<file path="src/rtl/doorlock_pkg.sv">
// Shared types and constants for the doorlock keypad front end.
//   scan_state_t  : keypad scanner FSM states
//   KEY_STAR      : key code of the '*' key (row 3, column 0)
//   KEY_HASH      : key code of the '#' key (row 3, column 2)
//   COL_RESET     : column drive pattern after reset (column 0 active-low)
//   rotate_cols   : advance the active-low one-hot column drive by one
//   lowest_row    : index of the lowest-numbered row pulled low
//   col_index     : index of the column currently driven low
package doorlock_pkg;

    typedef enum logic [2:0] {
        SCAN,
        DEBOUNCE,
        PRESSED,
        HOLD,
        RELEASE
    } scan_state_t;

    localparam logic [3:0] KEY_STAR  = 4'hC;
    localparam logic [3:0] KEY_HASH  = 4'hE;
    localparam logic [3:0] COL_RESET = 4'b1110;

    // 1110 -> 1101 -> 1011 -> 0111 -> 1110
    function automatic logic [3:0] rotate_cols(input logic [3:0] cols);
        return {cols[2:0], cols[3]};
    endfunction

    // Lowest index wins when several rows are low at once.
    function automatic logic [1:0] lowest_row(input logic [3:0] rows);
        logic [1:0] idx;
        idx = 2'd0;
        for (int i = 3; i >= 0; i--) begin
            if (!rows[i]) begin
                idx = 2'(i);
            end
        end
        return idx;
    endfunction

    function automatic logic [1:0] col_index(input logic [3:0] cols);
        logic [1:0] idx;
        idx = 2'd0;
        for (int i = 3; i >= 0; i--) begin
            if (!cols[i]) begin
                idx = 2'(i);
            end
        end
        return idx;
    endfunction

endpackage

</file>
<file path="src/rtl/keypad_tick_gen.sv">
// Scan-rate divider: a free-running counter over 0..SCAN_DIV-1 that emits a
// one-cycle tick on the cycle it wraps.
//   clock : system clock
//   reset : synchronous, active-high; clears the counter
//   tick  : one-cycle pulse every SCAN_DIV cycles
module keypad_tick_gen #(
    parameter int SCAN_DIV = 1000
) (
    input  logic clock,
    input  logic reset,
    output logic tick
);

    localparam int CNT_W = (SCAN_DIV > 1) ? $clog2(SCAN_DIV) : 1;
    localparam logic [CNT_W-1:0] CNT_LAST = CNT_W'(SCAN_DIV - 1);

    logic [CNT_W-1:0] cnt_reg;

    always_ff @(posedge clock) begin
        if (reset) begin
            cnt_reg <= '0;
        end else if (cnt_reg == CNT_LAST) begin
            cnt_reg <= '0;
        end else begin
            cnt_reg <= cnt_reg + CNT_W'(1);
        end
    end

    assign tick = (cnt_reg == CNT_LAST);

endmodule

</file>
<file path="src/rtl/keypad_scan.sv">
// 4x4 matrix keypad scanner with debounce. Drives one column low at a time,
// watches the synchronized rows, and emits a single-cycle strobe with the
// key code once a press has been stable for DEBOUNCE_CNT scan ticks.
// Optional auto-repeat while a key is held: define KEY_REPEAT_EN.
//   clock     : system clock
//   reset     : synchronous, active-high
//   rows_n    : keypad rows, active-low, asynchronous to clock
//   cols_n    : column drive, active-low one-hot
//   key_code  : {row_idx, col_idx} of the last accepted key
//   key_valid : one-cycle strobe, key_code valid in the same cycle
//   key_busy  : high from press detection until the release is debounced
module keypad_scan
    import doorlock_pkg::*;
#(
    parameter int SCAN_DIV     = 1000,
    parameter int DEBOUNCE_CNT = 20,
    parameter int REPEAT_CNT   = 250
) (
    input  logic       clock,
    input  logic       reset,
    input  logic [3:0] rows_n,
    output logic [3:0] cols_n,
    output logic [3:0] key_code,
    output logic       key_valid,
    output logic       key_busy
);

    localparam int DB_W = $clog2(DEBOUNCE_CNT + 1);
    localparam logic [DB_W-1:0] DB_DONE = DB_W'(DEBOUNCE_CNT);

    logic tick;

    keypad_tick_gen #(
        .SCAN_DIV(SCAN_DIV)
    ) u_tick_gen (
        .clock(clock),
        .reset(reset),
        .tick (tick)
    );

    // Two-flop synchronizer; idle (pulled-up) level is all ones.
    logic [3:0] rs_meta_reg;
    logic [3:0] rs_reg;

    always_ff @(posedge clock) begin
        if (reset) begin
            rs_meta_reg <= 4'hF;
            rs_reg      <= 4'hF;
        end else begin
            rs_meta_reg <= rows_n;
            rs_reg      <= rs_meta_reg;
        end
    end

    scan_state_t     state_reg,   state_next;
    logic [3:0]      cols_reg,    cols_next;
    logic [1:0]      row_idx_reg, row_idx_next;
    logic [1:0]      col_idx_reg, col_idx_next;
    logic [DB_W-1:0] db_cnt_reg,  db_cnt_next;
    logic [3:0]      code_reg,    code_next;

    logic            row_active;
    logic [1:0]      row_sel;
    logic            same_row;
    logic [DB_W-1:0] db_inc;

    assign row_active = (rs_reg != 4'hF);
    assign row_sel    = lowest_row(rs_reg);
    assign same_row   = row_active && (row_sel == row_idx_reg);
    assign db_inc     = db_cnt_reg + DB_W'(1);

    always_ff @(posedge clock) begin
        if (reset) begin
            state_reg   <= SCAN;
            cols_reg    <= COL_RESET;
            row_idx_reg <= 2'd0;
            col_idx_reg <= 2'd0;
            db_cnt_reg  <= '0;
            code_reg    <= 4'h0;
        end else begin
            state_reg   <= state_next;
            cols_reg    <= cols_next;
            row_idx_reg <= row_idx_next;
            col_idx_reg <= col_idx_next;
            db_cnt_reg  <= db_cnt_next;
            code_reg    <= code_next;
        end
    end

    always_comb begin
        state_next   = state_reg;
        cols_next    = cols_reg;
        row_idx_next = row_idx_reg;
        col_idx_next = col_idx_reg;
        db_cnt_next  = db_cnt_reg;
        code_next    = code_reg;

        unique case (state_reg)
            SCAN: begin
                if (tick) begin
                    if (!row_active) begin
                        cols_next = rotate_cols(cols_reg);
                    end else begin
                        // Column stays put so the key remains visible.
                        row_idx_next = row_sel;
                        col_idx_next = col_index(cols_reg);
                        db_cnt_next  = '0;
                        state_next   = DEBOUNCE;
                    end
                end
            end
            DEBOUNCE: begin
                if (tick) begin
                    if (same_row) begin
                        db_cnt_next = db_inc;
                        if (db_inc == DB_DONE) begin
                            // Code is loaded here so it is already stable in
                            // the PRESSED cycle, alongside the strobe.
                            code_next  = {row_idx_reg, col_idx_reg};
                            state_next = PRESSED;
                        end
                    end else begin
                        cols_next  = rotate_cols(cols_reg);
                        state_next = SCAN;
                    end
                end
            end
            PRESSED: begin
                state_next = HOLD;
            end
            HOLD: begin
                if (tick && !row_active) begin
                    db_cnt_next = '0;
                    state_next  = RELEASE;
                end
            end
            RELEASE: begin
                if (tick) begin
                    if (!row_active) begin
                        db_cnt_next = db_inc;
                        if (db_inc == DB_DONE) begin
                            cols_next  = rotate_cols(cols_reg);
                            state_next = SCAN;
                        end
                    end else begin
                        state_next = HOLD;
                    end
                end
            end
            default: begin
                state_next = SCAN;
            end
        endcase
    end

    logic repeat_pulse;

`ifdef KEY_REPEAT_EN
    localparam int RPT_W = $clog2(REPEAT_CNT + 1);
    localparam logic [RPT_W-1:0] RPT_DONE = RPT_W'(REPEAT_CNT);

    logic [RPT_W-1:0] rpt_cnt_reg;
    logic             rpt_pulse_reg;

    // Counts ticks with the accepted key still down; anything outside HOLD
    // restarts the interval.
    always_ff @(posedge clock) begin
        if (reset || (state_reg != HOLD)) begin
            rpt_cnt_reg   <= '0;
            rpt_pulse_reg <= 1'b0;
        end else begin
            rpt_pulse_reg <= 1'b0;
            if (tick && same_row) begin
                if (rpt_cnt_reg + RPT_W'(1) == RPT_DONE) begin
                    rpt_cnt_reg   <= '0;
                    rpt_pulse_reg <= 1'b1;
                end else begin
                    rpt_cnt_reg <= rpt_cnt_reg + RPT_W'(1);
                end
            end
        end
    end

    assign repeat_pulse = rpt_pulse_reg;
`else
    logic repeat_cnt_unused;
    assign repeat_cnt_unused = (REPEAT_CNT > 0);
    assign repeat_pulse      = 1'b0;
`endif

    assign cols_n    = cols_reg;
    assign key_code  = code_reg;
    assign key_valid = (state_reg == PRESSED) || repeat_pulse;
    assign key_busy  = (state_reg != SCAN);

endmodule
</file>
<file path="config.mk">
export PLATFORM = ihp-sg13g2
export DESIGN_NAME = keypad_scan
export DESIGN_NICKNAME = d
export VERILOG_FILES = /design/src/rtl/doorlock_pkg.sv /design/src/rtl/keypad_tick_gen.sv /design/src/rtl/keypad_scan.sv
export SDC_FILE = /design/constraint.sdc
export NUM_CORES = 1
export LEC_CHECK = 0
export BUFFER_PORTS_ARGS = -buffer_cell sg13g2_buf_4
export CAP_MARGIN = 20
export CORE_MARGIN = 18
export CORE_UTILIZATION = 30
export CTS_CLUSTER_DIAMETER = 100
export DETAILED_ROUTE_END_ITERATION = 10
export PLACE_DENSITY = 0.55
export SETUP_SLACK_MARGIN = 0.15
export SLEW_MARGIN = 5
export SYNTH_ARGS = -nofsm -noshare
export SYNTH_HDL_FRONTEND = slang
export SYNTH_SLANG_ARGS = --single-unit
</file>
<file path="constraint.sdc">
create_clock -name clock -period 1.9 [get_ports clock]
set_clock_uncertainty 0.1 [all_clocks]
set_input_delay 0.38 -clock clock [delete_from_list [all_inputs] [get_ports clock]]
set_output_delay 0.38 -clock clock [all_outputs]
set_load 0.005 [all_outputs]
</file>
======== After elaboration in Yosys (flattened, before gate mapping) ========
Index checks and enable logic that the tools add are counted.
operators by class
  equality and inequality tests ........... 20
  add/sub/neg operators ................... 2
  mux-type cells .......................... 34
  reductions and logical operators ........ 13
operator list
  cell                                                 number
  2-to-1 mux 5 bit                                     7
  2-to-1 mux 4 bit                                     7
  2-to-1 mux 3 bit                                     9
  != test 2 bit, second input constant                 10
  one-hot mux 5 bit (4 select lines)                   1
  2-to-1 mux 2 bit                                     8
  AND reduction 8 bit                                  2
  one-hot mux 3 bit (5 select lines)                   1
  one-hot mux 4 bit (3 select lines)                   1
  adder 10 x 1 -> 10 bit, second input constant        1
  equality test 10 bit, second input constant          1
  AND reduction 7 bit                                  1
  equality test 3 x 2 -> 1 bit, second input constant  2
  != test 3 bit, second input constant                 2
  nonzero test 3 bit                                   2
  adder 5 x 1 -> 5 bit, second input constant          1
  equality test 5 bit, second input constant           1
  != test 4 bit, second input constant                 1
  AND reduction 4 bit                                  1
  nonzero test 4 bit                                   1
  equality test 3 x 1 -> 1 bit, second input constant  1
  equality test 3 bit, second input constant           1
  logical NOT 3 bit                                    1
  AND reduction 3 bit                                  1
  other kinds (4)                                      5
word-level totals
  register bits after elaboration ......... 38
  input bits .............................. 6
  word-level logic and storage cells ...... 78
  output and inout bits ................... 10

======== Logic depth before layout (Yosys ltp) ========
Gate-level depths: netlist of run 1.
  depth in word-level cells ............... 9
  depth in mapped cells ................... 8

======== Modules after synthesis ========
From an unflattened synthesis of run 1, not the netlist that was laid out.
unflattened totals
  cell total of the unflattened synthesis .. 219
  area, all modules ....................... 3,646.9 µm²
modules (own cells, without submodules)
  module           instances  cells an instance  area an instance (µm²)  seq. area each (µm²)
  keypad_scan      1          162                2,696.2                 1,371.7
  keypad_tick_gen  1          57                 950.7                   489.9

======== Least setup slack after synthesis of run 1 ========
Ideal clock, no wire load.
  kind .................................... register to register
  from .................................... register row_idx_reg[0]
  to ...................................... register state_reg[2]
  data arrival time ....................... 1.080 ns
  setup slack ............................. 0.598 ns
  setup time .............................. 0.122 ns
  path buffers ............................ 1
  cell stages (with the launch flop) ...... 8
  period minus slack after synthesis ...... 1.302 ns
  path through ............................ dfrbpq_1 > buf_2 > nor2b_1 > a21o_1 > or3_1 > a221oi_1 > mux2_1 > nor2_1
between the ends
  cells in the longest elaborated chain, start to end .. 5
  elaborated cells on any way between the ends .. 7
  those cells by class .................... eq/ne: 2; mux: 3; reduce/logical: 2
ends and longest elaborated chain
  what                                line                source
  start: declaration                  keypad_scan.sv:57   logic [1:0] row_idx_reg, row_idx_next;
  start signal: assignment            keypad_scan.sv:83   row_idx_reg <= row_idx_next;
  equality test 2 bit *               keypad_scan.sv:69   assign same_row = row_active && (row_sel == row_idx_reg);
  logical AND 1 bit *                 keypad_scan.sv:69
  2-to-1 mux 3 bit                    keypad_scan.sv:114  if (same_row) begin
  2-to-1 mux 3 bit                    keypad_scan.sv:113  if (tick) begin
  one-hot mux 3 bit (5 select lines)  keypad_scan.sv:98   unique case (state_reg)
  end signal: assignment              keypad_scan.sv:81   state_reg <= state_next;
  end: declaration                    keypad_scan.sv:55   scan_state_t state_reg, state_next;
Mark *: on every way between the ends. The rest lies on a longest branch, timed or not. The select of a mux whose other input is x is not followed.
A chain may end at the register's enable or synchronous reset.

======== Worst setup path after layout of run 1 ========
  from .................................... register u_tick_gen.cnt_reg[0]
  to ...................................... register row_idx_reg[0]
between the ends
  cells in the longest elaborated chain, start to end .. 2
ends and longest elaborated chain
  what                                  line                   source
  start: declaration                    keypad_tick_gen.sv:17  logic [CNT_W-1:0] cnt_reg;
  start signal: assignment              keypad_tick_gen.sv:25  cnt_reg <= cnt_reg + CNT_W'(1);
  equality test 10 bit                  keypad_tick_gen.sv:29  assign tick = (cnt_reg == CNT_LAST);
  AND reduction 3 bit (no source line)  --
Every way passes these cells.

==> results of run 1 <==
## worst max-delay path, stage by stage (launching register included)
cell and delay [ns]:
dfrbpq_1 0.21, and3_1 0.21, and4_1 0.26, nand4_1 0.37
nor3_1 0.17, a21oi_1 0.06, nor2_1 0.05
## final cells by class
cell class	count	area share
Clock buffer	9	0.0304
Clock inverter	2	0.00253
Timing Repair Buffer	24	0.0659
Sequential cell	38	0.433
Multi-Input combinational cell	170	0.389
Inverter	12	0.0152
Tie cell	38	0.0642
## worst max-delay path by stage
| stage | from | cells after the start | end | slack, ns |
|---|---|---|---|---|
| floorplan | row_idx_reg[0] | 7 | state_reg[2] | 0.60 |
| global placement | u_tick_gen.cnt_reg[0] | 6 | row_idx_reg[0] | 0.37 |
| detailed placement | u_tick_gen.cnt_reg[0] | 6 | row_idx_reg[0] | 0.37 |
| CTS | u_tick_gen.cnt_reg[0] | 6 | row_idx_reg[0] | 0.34 |
| global route | u_tick_gen.cnt_reg[0] | 5 | db_cnt_reg[1] | 0.21 |
| finish | u_tick_gen.cnt_reg[0] | 6 | row_idx_reg[0] | 0.35 |
## synth_stat cells, types with 5 or more instances
cell / number
mux2_1: 6
o21ai_1: 10
nand2b_1: 8
nor3_1: 10
dfrbpq_1: 38
nand2_1: 20
inv_1: 12
a21oi_1: 13
buf_1: 6
nand3_1: 10
nor2_1: 29
nand4_1: 6
nor2b_1: 6
and4_1: 6
xor2_1: 5
or2_1: 12
a21o_1: 7
## through the flow
stage                     hold WS, ns  worst slack (ns)   util
after floorplan                 0.166             0.598      -
after CTS                       0.189             0.345  0.354
after global routing            0.200             0.211  0.354
after detailed placement        0.172             0.368  0.342
final                           0.187             0.349  0.354
after global placement          0.174             0.375  0.342
## report_power, final
part	internal, mW	switching, mW
combinational	0.0197	0.0305
clock	0.176	0.172
sequential	1.07	0.00583
total	1.27	0.209
## logic make-up after synthesis
family / Yosys count
and+or+nand+nor: 120
DFF: 38
AOI/OAI and AO/OA: 35
buffers and inverters: 23
xor gates and xnor gates: 9
muxes: 6
other: 1
## metal layers
layer   routed length, um  vias up  share of wire
Metal1                  -      902              -
Metal2               3240      702           0.58
Metal3               2260       20           0.41
Metal4                 69        0          0.012
Metal5                  0        -              0
## placed cells by master, fill, tap and decap left out, drive strengths merged
master and count:
a21o 7, a21oi 13, a221oi 2, a22oi 3
and2 3, and3 1, and4 6, buf 33
dfrbpq 38, inv 14, mux2 6, nand2 20
nand2b 8, nand3 10, nand3b 2, nand4 6
nor2 29, nor2b 7, nor3 10, nor4 4
o21ai 10, or2 12, or3 2, tiehi 38
xnor2 4, xor2 5
==> key figures, run 1 <==
Power and ir drop
  – VDD IR max: 2330 uV
  – Pwr/cell area: around 340 mW/mm^2
  – Leak: between 500 and 600 nW
  – Overall Power: about 1.5 mW

Job
  – # Max-Cap Violations: 0

Placed design
  – DP Area: slightly above 0.004 mm^2
  – Cells after DPL: roughly 280
  – Final HPWL DP: roughly 4200 um
  – Port Buffers: 15
  – Routability cong.: about 0.44

Synth
  – Mux contribution to synthesized area: 0.0294
  – Unique masters post-synth: 29
  – Post-synth top area share: 0.502
  – Yosys top cell by area: dfrbpq_1
  – Register area share after synthesis: 0.502
  – Syn Area/Cell: about 16 um^2
  – Ys flop type: dfrbpq_1
  – Cell Area, Synth: 0.00371 mm^2
  – XOR/XNOR Fraction of Synth Area: 0.0352
  – Synth Register Bits: 38
  – Yosys warnings: 1
  – Main combinational cell family by area after synthesis: simple AND/OR/NAND/NOR gates
  – Compound-cell area share of the yosys netlist: 0.0968
  – Simple-Gate Fraction of Synth Area: 0.289
  – Cells after Synth: roughly 230
  – Top cells by area, synth: dfrbpq_1, nor2_1, nand2_1, a21oi_1, mux2_1

CTS
  – CTS sink count: 38
  – Post-CTS sizing: 0
  – TritonCTS clock tree: built
  – Clock Latency Late Sink: approximately 0.22 ns
  – Clk slew on worst S/H paths: around 0.04 ns
  – CTS Buf Count: 9
  – Max clock buf depth: 2
  – CTS H-tree lvls: 3
  – Clk root buf: buf_4
  – Post-CTS setup buffer count: 0
  – Cts hold-fix bufs: 0

STA
  – Slew margin rel.: 0.841
  – Crit share post-route: 0.816
  – Fmax: between 600 and 700 MHz
  – Final period demand of the worst path: between 1.5 and 2 ns
  – Max-fanout violation count: 0
  – Final Setup Violations: 0
  – Total negative slack: 0 ns
  – RSZ-0062 raised after global routing: no
  – Worst-margin pin slew: roughly 0.4 ns
  – Final hold vios: 0
  – Max-slew violation count: 0

Floorplanning
  – Area of the core: about 0.012 mm^2
  – Well Taps: 0
  – Die H: 147 um
  – Ports: 16
  – Initial core utilization: 0.305
  – Row cnt: 29
  – Die width: ~150 um
  – Area of the die: between 0.02 and 0.025 mm^2

Critical path
  – RR Endpoint: row_idx_reg[0]
  – Worst r2r src: u_tick_gen.cnt_reg[0]
  – Crit path capture type: flop
  – WP data required: about 1.9 ns
  – CP Max Fanout: 8
  – Reg2Reg Depth: 6
  – CP Class: reg2reg
  – Crit start category: flop
  – FF-to-FF setup slack: ~0.35 ns
  – Data arrival, critical path: approximately 1.6 ns

GRT
  – Largest net degree at the start of global routing: 9
  – Initial antenna violation count: 0
  – GR Util Metal3: 0.0578
  – GRT Total Usage: 0.0388
  – Vias in the first global route: around 1700
  – Metal2 usage: 0.103
  – First-pass GRT wire length: 9420 um
  – Grt ovf: 0
  – GRT Metal4 Usage: 0
  – Top Usage Layer GRT: Metal2

Hold path
  – Hold Crit Class: reg2reg
  – Hold wc startpoint: rs_meta_reg[2]
  – Hold depth: 1
  – Hold EP: rs_reg[2]

Detailed routing
  – DR vias: between 1500 and 2000
  – DRC errors left: 0
  – Starting DRC count in detailed routing: between 40 and 50
  – Routed vias/inst: between 5 and 6
  – Post-DRT Antenna Nets: 0
  – WL per Instance: 19.0 um
  – Drt pass-1 iters: 4
  – Total Wirelength: between 5000 and 6000 um

Finish
  – Post-route cell area: about 0.0043 mm^2
  – Fillers: 810
  – Register Area: 0.00186 mm^2
  – Area Growth Syn to Fin: 15.9%
  – Fin cells: 293
  – Fin nets: 299
  – Layout cell share with drive strength beyond 1: 0.0853
  – Ant. Diodes: 0
  – Multi-input logic area: around 0.0017 mm^2
  – Max reg flops: 10

Outcome
  – Status: finished clean
Note: power is estimated with default switching activity, not from simulation.
==> run 2, diff against run 1 <==
- PLACE_DENSITY: 0.55 -> 0.57
- clock period: 1.9 -> 1.4 ns (I/O delays scaled with it)
==> run 2 against run 1 <==
  * Global-route usage up 0.44 points
  * Non-clock buffer count up 40
  * Power up 41%
  * Final cell count up 15%
  * Cell area up 11%
  * Sequential share of layout area down 3.9 points
  * Sequential power up 35%
  * Flip-flop and latch count unchanged
  * First-iteration DRC count rose to 3.2 times the previous value
  * Clock power up 52%
  * Wire length up 15%
  * Critical path type unchanged
==> key figures, run 2 (same netlist as run 1, synthesis figures left out) <==
Job
  – # Max-Cap Violations: 0

CTS
  – Clk slew on worst S/H paths: 0.05 ns
  – Clk root buf: buf_4
  – Cts hold-fix bufs: 0
  – CTS H-tree lvls: 3
  – Max clock buf depth: 2
  – Clock Latency Late Sink: roughly 0.23 ns
  – CTS sink count: 38
  – CTS Buf Count: 9
  – TritonCTS clock tree: built

STA
  – Final Setup Violations: 0
  – Slew margin rel.: 0.910
  – RSZ-0062 raised after global routing: yes
  – Final hold vios: 0
  – Fmax: around 760 MHz
  – WHS: 0.0896 ns
  – Final period demand of the worst path: ~1.3 ns
  – Crit share post-route: 0.935
  – Worst-margin pin slew: between 0.2 and 0.25 ns
  – Max-slew violation count: 0
  – Max-fanout violation count: 0

Detailed routing
  – Starting DRC count in detailed routing: around 140
  – Total Wirelength: 6410 um
  – Post-DRT Antenna Nets: 0
  – DRC errors left: 0
  – DR vias: about 1800
  – Routed vias/inst: around 5.3
  – WL per Instance: 19.0 um
  – Drt pass-1 iters: 4

Placed design
  – Cells after DPL: between 200 and 300
  – Routability cong.: ~0.45
  – Final HPWL DP: roughly 4500 um
  – Port Buffers: 15

Critical path
  – Max incr delay on CP: around 0.22 ns
  – Crit path cell chain: nor2b_1 > a21o_1 > or3_1 > a221oi_1 > mux2_1 > nor2_1
  – Crit start category: flop
  – CP Class: reg2reg
  – Crit path capture type: flop
  – CP Max Fanout: 7
  – WP data required: 1.40 ns
  – FF-to-FF setup slack: 0.09 ns
  – CP max stage cell: dfrbpq_2
  – Data arrival, critical path: 1.31 ns

Power and ir drop
  – Pwr/cell area: ~430 mW/mm^2
  – Leak: ~480 nW
  – VDD IR max: roughly 2700 uV

Hold path
  – Hold Crit Class: in2reg

GRT
  – Largest net degree at the start of global routing: 9
  – First-pass GRT wire length: around 11000 um
  – Vias in the first global route: ~1800
  – GRT Total Usage: 0.0432
  – Grt ovf: 0
  – Initial antenna violation count: 0

Finish
  – Layout cell share with drive strength beyond 1: 0.196
  – Ant. Diodes: 0
  – Most common cell after layout, fill and taps aside: buf_1
  – Fillers: 803
  – Fin cells: roughly 340
  – Commonest non-fill, non-tap cells in the layout: buf_1, tiehi, dfrbpq_1
  – Area Growth Syn to Fin: 28.9%
  – Fin nets: ~340
  – Max reg flops: 10

Floorplanning
  – Die H: around 150 um
  – Ports: 16
  – Well Taps: 0
  – Area of the die: approximately 0.022 mm^2
  – Area of the core: about 0.012 mm^2
  – Die width: approximately 150 um
  – Row cnt: 29
  – Initial core utilization: 0.305

Outcome
  – Status: finished clean
==> run 2: path summary, 6_finish.rpt <==
| check | from | endpoint | depth (start not counted) |
|---|---|---|---|
| worst max register to register | rs_reg[0] | state_reg[2] | 6 |
| worst min register to register | rs_meta_reg[3] | rs_reg[3] | 1 |
| worst max-delay path | rs_reg[0] | state_reg[2] | 6 |
| worst min-delay path | reset | db_cnt_reg[1] | 2 |
==> run 2: metrics by stage <==
step | setup WS, ns | TNS, ns | utilization | total power, mW | instance area [um^2]
2_1_floorplan | 0.116 | 0 | - | 1.53 | 4010
3_3_place_gp | 0.0407 | 0 | 0.353 | 1.55 | 4290
3_5_place_dp | 0.0125 | 0 | 0.353 | 1.55 | 4290
4_1_cts | 0.113 | 0 | 0.381 | 2.09 | 4630
5_1_grt | -0.00326 | -0.00326 | 0.393 | 2.16 | 4780
6_report | 0.0912 | 0 | 0.393 | 2.08 | 4780
==> run 2: worst max-delay path, delay by kind of cell (launching register included) <==
family             cells  cell delay (ns)
DFF                    1             0.22
and+or+nand+nor        3             0.32
muxes                  1             0.20
AOI/OAI and AO/OA      2             0.34
==> run 2: where the power goes <==
| part | switching, mW | total (mW) | internal (mW) |
|---|---|---|---|
| registers | 0.00672 | 1.46 | 1.45 |
| logic | 0.0485 | 0.0832 | 0.0347 |
| clock network | 0.260 | 0.532 | 0.272 |
==> run 2: metal layers <==
metal,up-vias,track usage,wire length [um]
Metal4,0,0.000429,85
Metal1,989,-,-
Metal2,767,0.113,3670
Metal5,-,0,0
Metal3,22,0.0649,2650
==> run 2: area by class of cell <==
type | instances | area [um^2] | share of cell area
clock buffer | 13 | 160 | 0.0334
clock inverter | 2 | 10.9 | 0.00228
multi-input combinational | 170 | 1760 | 0.369
sequential | 38 | 1880 | 0.394
timing repair buffer | 64 | 624 | 0.131
inverter | 12 | 65.3 | 0.0137
tie | 38 | 276 | 0.0577
==> run 2: timing repair <==
| item | in CTS | in global routing |
|---|---|---|
| endpoints found under the setup margin | 22 | 24 |
| pin swaps | 20 | 12 |
| setup buffers | 16 | 8 |
| resized for setup | 14 | 19 |
==> run 3, diff against run 2 <==
- PLACE_DENSITY: 0.57 -> 0.55
- clock period: 1.4 -> 1.5 ns (I/O delays scaled with it)
==> run 3 against run 2 <==
  * Die area did not move
  * Power shrank 8.8%
  * Cell area shrank 4.4%
  * Worst hold slack better by 0.053 ns
  * Utilization decreased by 1.7 points
  * Sequential power decreased by 6%
  * Critical path type unchanged
  * Largest power group unchanged
==> key figures, run 3 (same netlist as run 1, synthesis figures left out) <==
Detailed routing
  – DR vias: between 1500 and 2000
  – Drt pass-1 iters: 4
  – Total Wirelength: 5990 um
  – Post-DRT Antenna Nets: 0
  – Routed vias/inst: roughly 5.4
  – Starting DRC count in detailed routing: between 70 and 80
  – DRC errors left: 0
  – WL per Instance: ~19 um

GRT
  – Vias in the first global route: between 1500 and 2000
  – Largest net degree at the start of global routing: 9
  – Initial antenna violation count: 0
  – GRT Total Usage: 0.0404
  – First-pass GRT wire length: around 9700 um
  – Grt ovf: 0

Hold path
  – Hold Crit Class: in2reg

CTS
  – Cts hold-fix bufs: 0
  – Max clock buf depth: 2
  – CTS sink count: 38
  – Clk root buf: buf_4
  – TritonCTS clock tree: built
  – Clock Latency Late Sink: between 0.2 and 0.25 ns
  – CTS H-tree lvls: 3
  – Clk slew on worst S/H paths: roughly 0.04 ns
  – CTS Buf Count: 9

Critical path
  – Crit start category: flop
  – CP Class: reg2reg
  – WP data required: about 1.5 ns
  – CP Max Fanout: 6
  – Data arrival, critical path: between 1 and 1.5 ns
  – Crit path capture type: flop

Floorplanning
  – Initial core utilization: 0.305
  – Die width: ~150 um
  – Ports: 16
  – Row cnt: 29
  – Well Taps: 0
  – Area of the die: between 0.02 and 0.025 mm^2
  – Die H: 147 um
  – Area of the core: 0.0122 mm^2

Outcome
  – Status: finished clean

STA
  – Worst-margin pin slew: about 0.2 ns
  – Total negative slack: 0 ns
  – Crit share post-route: 0.913
  – Setup ws final: between 0.1 and 0.15 ns
  – Max-slew violation count: 0
  – RSZ-0062 raised after global routing: yes
  – Final period demand of the worst path: 1.37 ns
  – Max-fanout violation count: 0
  – Final Setup Violations: 0
  – Final hold vios: 0
  – Fmax: around 730 MHz
  – Slew margin rel.: 0.921

Power and ir drop
  – Internal: 1.61 mW
  – Leak: roughly 490 nW
  – Pwr/cell area: 414 mW/mm^2
  – VDD IR max: around 3400 uV
  – Reg power frac: 0.721
  – Comb pwr share: 0.037
  – Clk pwr share: 0.242
  – Sw frac: 0.149
  – P_sw: 283 uW

Placed design
  – Port Buffers: 15
  – Routability cong.: between 0.4 and 0.5
  – Worst slack, placed: around 0.034 ns
  – Final HPWL DP: approximately 4300 um

Finish
  – Area Growth Syn to Fin: 23.2%
  – Most common cell after layout, fill and taps aside: tiehi
  – Commonest non-fill, non-tap cells in the layout: tiehi, dfrbpq_1, nor2_1
  – Ant. Diodes: 0
  – Max reg flops: 10
  – Fin nets: 320
  – Layout cell share with drive strength beyond 1: 0.197

Job
  – # Max-Cap Violations: 0
[run 3: cell count changes in the layout (fill, tap and decap cells not counted), sizes merged]
| cell | before | now |
|---|---|---|
| buf | 77 | 54 |
[run 3: routing by layer]
layer | wire length (um) | up-vias | global-route usage
Metal3 | 2440 | 17 | 0.0581
Metal5 | 0 | - | 0
Metal1 | - | 945 | -
Metal2 | 3480 | 728 | 0.110
Metal4 | 68 | 0 | 0
[run 3: through the flow]
| step | std cells | hold WS, ns | utilization | area, um^2 | total power [mW] |
|---|---|---|---|---|---|
| floorplan | 269 | 0.166 | - | 3980 | 1.42 |
| global placement | 288 | 0.170 | 0.346 | 4200 | 1.44 |
| detailed placement | 288 | 0.169 | 0.346 | 4200 | 1.44 |
| CTS | 305 | 0.132 | 0.363 | 4410 | 1.90 |
| global route | 314 | 0.116 | 0.376 | 4570 | 1.97 |
| finish | 314 | 0.143 | 0.376 | 4570 | 1.89 |
[run 3: final timing paths]
check / to / start / cells after the start / slack (ns)
max: db_cnt_reg[1] / row_idx_reg[0] / 7 / 0.13
min: rs_meta_reg[3] / rows_n[3] / 2 / 0.14
max reg2reg: db_cnt_reg[1] / row_idx_reg[0] / 7 / 0.13
min reg2reg: u_tick_gen.cnt_reg[0] / u_tick_gen.cnt_reg[0] / 1 / 0.18
[run 3: critical path: stages, from the launching register on]
cell	delay, ns
dfrbpq_1	0.25
buf_2	0.13
nand3_1	0.08
a21o_1	0.13
a221oi_1	0.19
buf_2	0.16
nand4_1	0.13
a21oi_1	0.09
[run 3: power groups by stage]
stage / sequential, mW / clock (mW) / combinational [mW]
2_1_floorplan: 1.38 / 0 / 0.0460
3_3_place_gp: 1.38 / 0 / 0.0627
3_5_place_dp: 1.38 / 0 / 0.0630
4_1_cts: 1.36 / 0.476 / 0.0654
5_1_grt: 1.36 / 0.521 / 0.0795
6_report: 1.37 / 0.458 / 0.0699
[run 3: final cells by class]
cell class | count | area (um^2)
clock buffer | 9 | 131
clock inverter | 2 | 10.9
fill | 788 | 7590
inverter | 12 | 65.3
multi-input combinational | 170 | 1730
sequential | 38 | 1880
tie | 38 | 276
timing repair buffer | 45 | 472
[run 3: what timing repair did]
item,in CTS,in global routing
pin swaps,7,10
resized for setup,5,27
setup buffers,6,9
setup endpoints to repair,16,21
